**src/rtl/raiz_pkg.sv**
```systemverilog
// rtl/raiz_pkg.sv - shared state encoding and helpers for the iterative square-root unit
package raiz_pkg;

    typedef enum logic [1:0] {
        IDLE = 2'b00,
        ITER = 2'b01,
        DONE = 2'b10
    } raiz_state_e;

    function automatic int clog2(input int n);
        return (n < 2) ? 1 : $clog2(n);
    endfunction

endpackage

```
**src/rtl/raiz_paso.sv**
```systemverilog
// rtl/raiz_paso.sv - one restoring square-root step: bring down a bit pair, trial-subtract, emit a root bit
module raiz_paso #(
    parameter int RW = 8
) (
    input  logic [RW+1:0] rem,
    input  logic [RW-1:0] root,
    input  logic [1:0]    pair,
    output logic [RW+1:0] rem_n,
    output logic [RW-1:0] root_n
);

    logic [RW+3:0] rem_sh;
    logic [RW+3:0] trial;
    logic          ge;

    // Compare at full width; the kept remainder always fits back into RW+2 bits.
    always_comb begin
        rem_sh = {rem, pair};
        trial  = {2'b00, root, 2'b01};
        ge     = (rem_sh >= trial);
        rem_n  = ge ? (RW+2)'(rem_sh - trial) : rem_sh[RW+1:0];
        root_n = {root[RW-2:0], ge};
    end

endmodule

```
**src/rtl/raiz_iter_param.sv**
```systemverilog
// rtl/raiz_iter_param.sv - sequential floor(sqrt) with valid/ready streams; out_rem port under RAIZ_REM_EN
module raiz_iter_param
    import raiz_pkg::*;
#(
    parameter  int W  = 16,
    localparam int RW = W / 2
) (
    input  logic          clk,
    input  logic          rst,
    input  logic          in_valid,
    output logic          in_ready,
    input  logic [W-1:0]  in_x,
    output logic          out_valid,
    input  logic          out_ready,
    output logic [RW-1:0] out_root,
`ifdef RAIZ_REM_EN
    output logic [RW:0]   out_rem,
`endif
    output logic          busy
);

    localparam int CW = clog2(RW);

    if ((W % 2 != 0) || (W < 4)) begin : g_bad_width
        $error("raiz_iter_param: W must be even and >= 4");
    end

    raiz_state_e   state_q, state_d;
    logic [W-1:0]  x_q, x_d;
    logic [RW+1:0] rem_q, rem_d;
    logic [RW-1:0] root_q, root_d;
    logic [CW-1:0] cnt_q, cnt_d;
    logic [RW+1:0] rem_n;
    logic [RW-1:0] root_n;

    raiz_paso #(.RW(RW)) u_paso (
        .rem    (rem_q),
        .root   (root_q),
        .pair   (x_q[W-1:W-2]),
        .rem_n  (rem_n),
        .root_n (root_n)
    );

    always_comb begin
        state_d   = state_q;
        x_d       = x_q;
        rem_d     = rem_q;
        root_d    = root_q;
        cnt_d     = cnt_q;
        in_ready  = 1'b0;
        out_valid = 1'b0;
        busy      = 1'b0;
        case (state_q)
            ITER: begin
                busy   = 1'b1;
                x_d    = {x_q[W-3:0], 2'b00};
                rem_d  = rem_n;
                root_d = root_n;
                if (cnt_q == '0) begin
                    state_d = DONE;
                end else begin
                    cnt_d = cnt_q - CW'(1);
                end
            end
            DONE: begin
                busy      = 1'b1;
                out_valid = 1'b1;
                if (out_ready) begin
                    state_d = IDLE;
                end
            end
            // IDLE and the unused code share this branch so a corrupted state recovers as IDLE.
            default: begin
                in_ready = 1'b1;
                state_d  = IDLE;
                if (in_valid) begin
                    x_d     = in_x;
                    rem_d   = '0;
                    root_d  = '0;
                    cnt_d   = CW'(RW - 1);
                    state_d = ITER;
                end
            end
        endcase
    end

    always_ff @(posedge clk) begin
        if (rst) begin
            state_q <= IDLE;
            x_q     <= '0;
            rem_q   <= '0;
            root_q  <= '0;
            cnt_q   <= '0;
        end else begin
            state_q <= state_d;
            x_q     <= x_d;
            rem_q   <= rem_d;
            root_q  <= root_d;
            cnt_q   <= cnt_d;
        end
    end

    assign out_root = root_q;
`ifdef RAIZ_REM_EN
    assign out_rem  = rem_q[RW:0];
`endif

endmodule
```
**config.mk**
```make
export PLATFORM = asap7
export DESIGN_NAME = raiz_iter_param
export DESIGN_NICKNAME = d
export VERILOG_FILES = /design/src/rtl/raiz_pkg.sv /design/src/rtl/raiz_paso.sv /design/src/rtl/raiz_iter_param.sv
export SDC_FILE = /design/constraint.sdc
export NUM_CORES = 1
export LEC_CHECK = 0
export BUFFER_PORTS_ARGS = -buffer_cell BUFx2_ASAP7_75t_R
export CORE_MARGIN = 1
export CORE_UTILIZATION = 35
export CORNER = TC
export DETAILED_ROUTE_END_ITERATION = 8
export GPL_TIMING_DRIVEN = 0
export PLACE_DENSITY_LB_ADDON = 0.15
export SLEW_MARGIN = 10
export SYNTH_ARGS = -nofsm -noshare
export SYNTH_HDL_FRONTEND = slang
export SYNTH_SLANG_ARGS = --single-unit
```
**constraint.sdc**
```tcl
# times in ps, capacitances in fF
create_clock -name clk -period 405 [get_ports clk]
set_input_delay 20.25 -clock clk [delete_from_list [all_inputs] [get_ports clk]]
set_output_delay 20.25 -clock clk [all_outputs]
set_load 1 [all_outputs]
```
# Yosys cells after proc, flatten, opt, wreduce, memory -nomap -nowiden
# Cells that the tools add are included.
[op_classes] bitwise=1 n_reduce_logical=6 multipliers=0 muxes=17 n_shift=0 n_eq_ne=5 n_div=0 order_cmp=1 n_addsub=2
[ops] cell="$pmux 16 s2" count=1
[ops] cell="$mux 10" count=2
[ops] cell="$pmux 10 s2" count=1
[ops] cell="$mux 16" count=1
[ops] cell="$pmux 8 s2" count=1
[ops] cell="$ge 12x10->1" count=1
[ops] cell="$sub 10x10->10" count=1
[ops] cell="$mux 8" count=1
[ops] cell="$mux 3" count=2
[ops] cell="$ne 2x2->1 const B" count=3
[ops] cell="$pmux 3 s2" count=1
[ops] cell="$mux 1" count=4
[ops] cell="$mux 2" count=2
[ops] cell="$pmux 2 s2" count=1
[ops] cell="$reduce_and 2->1" count=2
[ops] cell="$logic_not 3->1" count=1
[ops] cell="$reduce_and 3->1" count=1
[ops] cell="$sub 3x1->3 const B" count=1
[ops] cell="$eq 2x1->1 const B" count=1
[ops] cell="$eq 2x2->1 const B" count=1
[ops] cell="$reduce_bool 2->1" count=1
[ops] cell="$reduce_or 2->1" count=1
[ops] cell="$not 1->1" count=1
[word_totals] latch_bits=0 ram_bits=0 in_bits=20 word_cells=37 register_bits=39 mem_bits_ro=0 memories=0

# Logic depth before layout (Yosys ltp)
# Gate-level depths: netlist of run 1.
[depth] depth_word=3 ltp_mapped=9

# By module
# From an unflattened synthesis of run 1, not the netlist that was laid out.
[hier_totals] cells_unflattened=266 hier_area_um2=35.575
[by_module_without_submodules] mod="raiz_iter_param" n_inst=1 cells_each=169 seq_area_each_um2=11.372 area_each_um2=24.786
[by_module_without_submodules] mod="raiz_paso" n_inst=1 cells_each=97 seq_area_each_um2=0.000 area_each_um2=10.789

# Worst setup path before layout of run 1
# OpenSTA, ideal clock, no wires.
[synth_timing] kind="register to register" start="register x_q[14]" end="register rem_q[9]" path_stages_with_launch=10 setup_slack_ps=108.5 period_less_slack_ps=296.5 setup_ps=5.8 arrival_ps=290.7 cell_sequence="DFFHQNx1 -> NAND2x1 -> INVx1 -> FAx1 -> AO21x1 -> AO221x1 -> AO222x2 -> NAND2x1 -> XNOR2x2 -> AO21x1"
[synth_between] elab_chain_cells=3
[synth_lines] item="start, declared" line="raiz_iter_param.sv:29" text="logic [W-1:0] x_q, x_d;"
[synth_lines] item="start signal, assigned" line="raiz_iter_param.sv:90" text="x_q <= '0;"
[synth_lines] item="start signal, assigned" line="raiz_iter_param.sv:96" text="x_q <= x_d;"
[synth_lines] item="$sub 10x10->10 / $ge 12x10->1 (equally long branches)" line="raiz_paso.sv:21, raiz_paso.sv:20"
[synth_lines] item="$mux 10 *" line="raiz_paso.sv:21" text="rem_n = ge ? (RW+2)'(rem_sh - trial) : rem_sh[RW+1:0];"
[synth_lines] item="$pmux 10 s2 *" line="raiz_iter_param.sv:53" text="case (state_q)"
[synth_lines] item="end signal, assigned" line="raiz_iter_param.sv:97" text="rem_q <= rem_d;"
[synth_lines] item="end, declared" line="raiz_iter_param.sv:30" text="logic [RW+1:0] rem_q, rem_d;"
# Every way passes the cells marked *; elsewhere a longest branch is shown, timed or not.
# A chain may end at the register's enable or synchronous reset.

# Final worst setup path of run 1
[layout_timing] start="register x_q[14]" end="register rem_q[5]"
# The elaborated chain is that of the path after synthesis.

==> flow_summary_export.csv, run 1 <==
group,metric,value,unit
status,status,"completed",
cts,ctsHoldBuffers,9,
critical_path,reg2reg_to,"rem_q[5]$_SDFFE_PP0P_",
sta,tns,0,ps
critical_path,cp_max_fo,5,
pwr,vdd_ir_drop_max,2.77,mV
cts,postCtsSetupRepairBufs,0,
sta,final_max_slew_viol_count,0,
cells_and_area,nets,326,
cts,path_clk_slew,45,ps
pwr,swShare,36.6,%
sta,tightest_slew,64.1,ps
cts,cts_sinks,39,
cts,clockBufferDepth,2,
critical_path,worstPathArrival,368,ps
cells_and_area,drive_gt1_share,43.1,%
sta,finalSetupViolations,0,
synth,synth_top_area_cell,"DFFHQNx1",
synth,yosysMostFrequentCell,"DFFHQNx1",
global_routing,grt_overflow,0,
cells_and_area,antennaDiodeCount,0,
floorplan,initial_utilization,35.5,%
pwr,seqPwrFrac,32.9,%
floorplan,dieArea,140,µm²
sta,hold_violations,0,
synth,synth_area_per_cell,0.133,µm²
global_routing,grt_max_degree,15,
routing,wl_m4,35,µm
global_routing,grt_pass1_vias,2427,
critical_path,start_kind,"register",
synth,ys_warn_count,1,
synth,synthesis.nets,275,
synth,synth_area_leaders,"DFFHQNx1, AOI211x1, NAND2x1, OA211x2, AO32x1",
synth,synthTopCellsByCount,"DFFHQNx1, INVx1, NAND2x1",
routing,drt-pass1-iter-count,4,
cells_and_area,area_delta_synth_final,19.3,%
cells_and_area,final_cells,378,
routing,drc,0,
synth,synth-async-reset-ratio,0,%
worst_hold_path,min_from,"in_x[4]",
synth,syn_area,33.7,µm²
cells_and_area,regArea,11.4,µm²
pwr,p_leak,32.9,nW
synth,ys_types,33,
routing,ant_nets,0,
cells_and_area,multi_input_area,19.8,µm²
worst_hold_path,hold_depth,4,
floorplan,row_count,36,
floorplan,die_w,11.8,µm
sta,finalCritPeriodShare,81.0,%
worst_hold_path,min_to,"x_q[4]$_SDFFE_PP0P_",
critical_path,critPathKind,"reg2reg",
critical_path,worstReg2RegStart,"x_q[14]$_SDFFE_PP0P_",
flow_run,cap_violations,0,
synth,syn-instance-count,254,
pwr,pwr-share-comb,48.6,%
routing,num_vias,2492,
place,portBuffers,30,
place,dp_hpwl,504,µm
critical_path,crit_required,445,ps
routing,wl_per_cell,1.76,µm
pwr,p_sw,166,µW
place,preCtsSetupSlack,86.2,ps
global_routing,track_usage,6.15,%
cts,htreeDepth,2,
routing,m3WireLength,309,µm
place,place.gp.congestion,0.557,
place,placedCellCount,356,
global_routing,grt_pass1_wl,1110,µm
sta,period_needed,328,ps
cts,clock_latency,57,ps
synth,synth-main-ff-cell,"DFFHQNx1",
critical_path,r2r_cells,9,
cells_and_area,fillers,513,
sta,max_slew_margin,80.0,%
floorplan,io_pins,31,
sta,worst_slack,77.0,ps
sta,holdWs,2.55,ps
floorplan,core-area,95.0,µm²
pwr,p_per_area,11300,nW/µm²
sta,rsz0062_at_grt,"no",
pwr,p_int,287,µW
routing,drt_iter0_drc,98,
critical_path,rrSetupSlack,77,ps
synth,seq_area_frac_synth,33.7,%
routing,wl_m2,294,µm
floorplan,die_h,11.8,µm
pwr,pwr-share-clk,18.5,%
worst_hold_path,hold_path.class,"in2reg",
cts,cts_resized,0,
cts,numCtsBuffers,5,
cts,cts-root-buf,"BUFx2",
sta,fmax,3050,MHz
synth,synth_top_area_share,33.7,%
sta,fin_skew,6.62,ps
synth,ys_ff_latch,39,
cts,cts_tree,"built",
routing,vias_per_cell,6.59,
routing,drt_wl_total,665,µm
critical_path,cp-end-kind,"register",
[critical path, cell delays in order (launching register included)]
cell and delay [ps]:
DFFHQNx1 80, NAND2x1 31, INVx1 17, FAx1 31
AO21x1 26, AO22x1 24, XNOR2x2 38, OR3x1 30
AND3x1 19, OAI22x1 14
[area by class of cell]
type                    instances  area share (%)
multi-input cells             170            49.1
flip-flops and latches         39            28.3
repair buffers                 44            7.98
well taps                      72            5.22
inverters                      30            3.34
plain buffers                  15            3.08
clock buffers                   6            1.99
clock inverters                 2           0.979
[power by group through the flow]
stage	logic [mW]	registers, mW	clock network [mW]
5_1_grt	0.231	0.150	0.0886
4_1_cts	0.219	0.149	0.0851
3_3_place_gp	0.218	0.154	0
6_report	0.220	0.149	0.0840
2_1_floorplan	0.192	0.153	0
3_5_place_dp	0.218	0.154	0
[cells by family after synthesis]
group,Yosys count,synth area share (%)
fa+ha+maj,7,2.94
simple gates,67,17.6
flops,39,33.7
buf+inv,45,7.66
compound gates,83,31.7
xor+xnor,13,6.31
[metal layers]
metal	part of all wire, %	GRT usage [%]	vias up
M1	-	-	1006
M2	44	14.5	1365
M5	3.9	2.08	0
M3	46	11.9	96
M4	5.3	1.63	25
M7	0	0	-
M6	0	0	0
[through the flow]
| step | total power [mW] | util [%] | cell area, µm² |
|---|---|---|---|
| floorplan | 0.345 | - | 33.7 |
| global placement | 0.372 | 40.0 | 38.0 |
| detailed placement | 0.372 | 40.0 | 38.0 |
| CTS | 0.454 | 41.9 | 39.8 |
| global route | 0.469 | 42.3 | 40.2 |
| finish | 0.453 | 42.3 | 40.2 |
[worst max-delay path by stage]
stage / startpoint / end / cells past startpoint
finish: x_q[14]$_SDFFE_PP0P_ / rem_q[5]$_SDFFE_PP0P_ / 9
global route: x_q[14]$_SDFFE_PP0P_ / rem_q[5]$_SDFFE_PP0P_ / 9
CTS: x_q[14]$_SDFFE_PP0P_ / rem_q[5]$_SDFFE_PP0P_ / 9
detailed placement: x_q[14]$_SDFFE_PP0P_ / rem_q[9]$_SDFFE_PP0P_ / 9
global placement: x_q[14]$_SDFFE_PP0P_ / rem_q[9]$_SDFFE_PP0P_ / 9
floorplan: x_q[14]$_SDFFE_PP0P_ / rem_q[9]$_SDFFE_PP0P_ / 9
[sequential cells by signal, indices dropped and copies added (netlist names)]
| signal | count |
|---|---|
| x_q | 16 |
| state_q | 2 |
| out_root | 8 |
| cnt_q | 3 |
| rem_q | 10 |
[cells in the final DEF (no fill, tap or decap), types with 2 or more instances in the layout]
cell       n
AND2x2    16
AND3x1     8
AO21x1     7
AO22x1     5
AO32x1    17
AOI211x1  14
AOI21x1    3
BUFx2     62
BUFx6f     2
DFFHQNx1  39
INVx1     28
INVx2      2
MAJx2      6
NAND2x1   26
NOR2x1     2
OA211x2   18
OA21x2     6
OAI21x1    4
OAI22x1    2
OR2x2      2
OR3x1     11
XNOR2x1    3
XNOR2x2   10
Note: power is estimated with default switching activity, not from simulation.
==> run 2: changes to the inputs <==
==> constraint.sdc (replaced) <==
# times in ps, capacitances in fF
create_clock -name clk -period 340 [get_ports clk]
set_input_delay 17 -clock clk [delete_from_list [all_inputs] [get_ports clk]]
set_output_delay 17 -clock clk [all_outputs]
set_load 1 [all_outputs]
==> flow_summary_export.csv, run 2 (same netlist as run 1, synthesis figures left out) <==
group,metric,value,unit
sta,holdWs,10.4,ps
cells_and_area,nets,334,
sta,final_max_slew_viol_count,0,
place,preCtsSetupSlack,21.2,ps
cts,path_clk_slew,45,ps
worst_hold_path,hold_path.class,"in2reg",
global_routing,grt_pass1_vias,2477,
critical_path,cp_max_fo,5,
floorplan,dieArea,140,µm²
sta,fin_skew,6.77,ps
cts,cts_sinks,39,
cts,htreeDepth,2,
routing,drt_wl_total,667,µm
cells_and_area,largest_reg_flops,16,
flow_run,cap_violations,0,
pwr,power.total,543,µW
cells_and_area,area_delta_synth_final,21.2,%
sta,hold_violations,0,
routing,drc,0,
sta,finalSetupViolations,0,
cts,cts_tree,"built",
sta,period_needed,324,ps
sta,tightest_slew,65.0,ps
cts,clock_latency,57,ps
critical_path,cp-end-kind,"register",
cells_and_area,drive_gt1_share,44.9,%
critical_path,worstPathArrival,364,ps
sta,tns,0,ps
floorplan,core-area,95.0,µm²
cells_and_area,final_cell_mix,"BUFx2, DFFHQNx1, INVx1, NAND2x1, OA211x2",
pwr,p_per_area,13300,nW/µm²
cts,numCtsBuffers,5,
sta,rsz0062_at_grt,"no",
pwr,vdd_ir_drop_max,3.30,mV
global_routing,grt_max_degree,15,
critical_path,critPathKind,"reg2reg",
place,portBuffers,30,
cells_and_area,regMostFlops,"x_q",
routing,wl_per_cell,1.73,µm
sta,fmax,3090,MHz
critical_path,crit_required,380,ps
routing,drt_iter0_drc,97,
sta,max_slew_margin,79.7,%
floorplan,die_w,11.8,µm
place,dp_hpwl,504,µm
routing,vias_per_cell,6.49,
floorplan,initial_utilization,35.5,%
global_routing,track_usage,6.19,%
floorplan,row_count,36,
cells_and_area,final_common_cell,"BUFx2",
cts,clockBufferDepth,2,
pwr,p_leak,33.7,nW
cells_and_area,stdcell_area,40.8,µm²
cts,cts-root-buf,"BUFx2",
place,placed_area,38.0,µm²
critical_path,start_kind,"register",
sta,worst_slack,16.5,ps
routing,ant_nets,0,
sta,finalCritPeriodShare,95.1,%
floorplan,die_h,11.8,µm
floorplan,io_pins,31,
global_routing,grt_pass1_wl,1120,µm
global_routing,grt_overflow,0,
status,status,"completed",
cells_and_area,antennaDiodeCount,0,
routing,drt-pass1-iter-count,3,
routing,num_vias,2506,
place,place.gp.congestion,0.557,
==> run 2: routing by layer <==
layer	wire length, µm	global-route usage [%]	part of all wire [%]
M4	36	1.63	5.4
M7	0	0	0
M6	0	0	0
M2	292	14.6	44
M3	312	12.0	47
M5	26	2.08	3.9
==> run 2: stage by stage <==
step,instances,utilization (%)
floorplan,254,-
global placement,356,40.0
detailed placement,356,40.0
CTS,384,42.8
global route,386,43.0
finish,386,43.0
==> run 2: area by class of cell <==
| type | instances | area [µm²] |
|---|---|---|
| Tap cell | 72 | 2.10 |
| Clock buffer | 6 | 0.802 |
| Fill cell | 518 | 54.2 |
| Clock inverter | 2 | 0.394 |
| Multi-Input combinational cell | 170 | 19.8 |
| Timing Repair Buffer | 52 | 3.82 |
| Inverter | 30 | 1.34 |
| Sequential cell | 39 | 11.4 |
| Buffer | 15 | 1.24 |
==> run 2: final timing paths <==
path / slack [ps] / to / cells past startpoint / startpoint
setup / recovery: 16 / rem_q[5]$_SDFFE_PP0P_ / 9 / x_q[14]$_SDFFE_PP0P_
hold / removal: 10 / cnt_q[2]$_SDFFE_PP0P_ / 3 / in_valid
setup reg to reg: 16 / rem_q[5]$_SDFFE_PP0P_ / 9 / x_q[14]$_SDFFE_PP0P_
hold reg to reg: 56 / x_q[5]$_SDFFE_PP0P_ / 1 / x_q[5]$_SDFFE_PP0P_
==> run 2: power by group <==
part	internal [mW]	total, mW	switching, mW
Combinational	0.135	0.265	0.130
Sequential	0.162	0.178	0.0160
Clock	0.0476	0.100	0.0524
==> run 2: repair_timing <==
item | in CTS | in global routing
endpoints found under the hold margin | 18 | 0
setup endpoints to repair | 0 | 1
resized for setup | 0 | 1
hold buffers | 20 | 0
setup buffers | 0 | 2
==> run 2: critical path: stages (launching register included) <==
cell,delay (ps)
DFFHQNx2,79
NAND2x1,27
INVx1,16
FAx1,31
AO21x1,26
AO22x1,25
XNOR2x2,38
OR3x1,30
AND3x1,19
OAI22x1,14
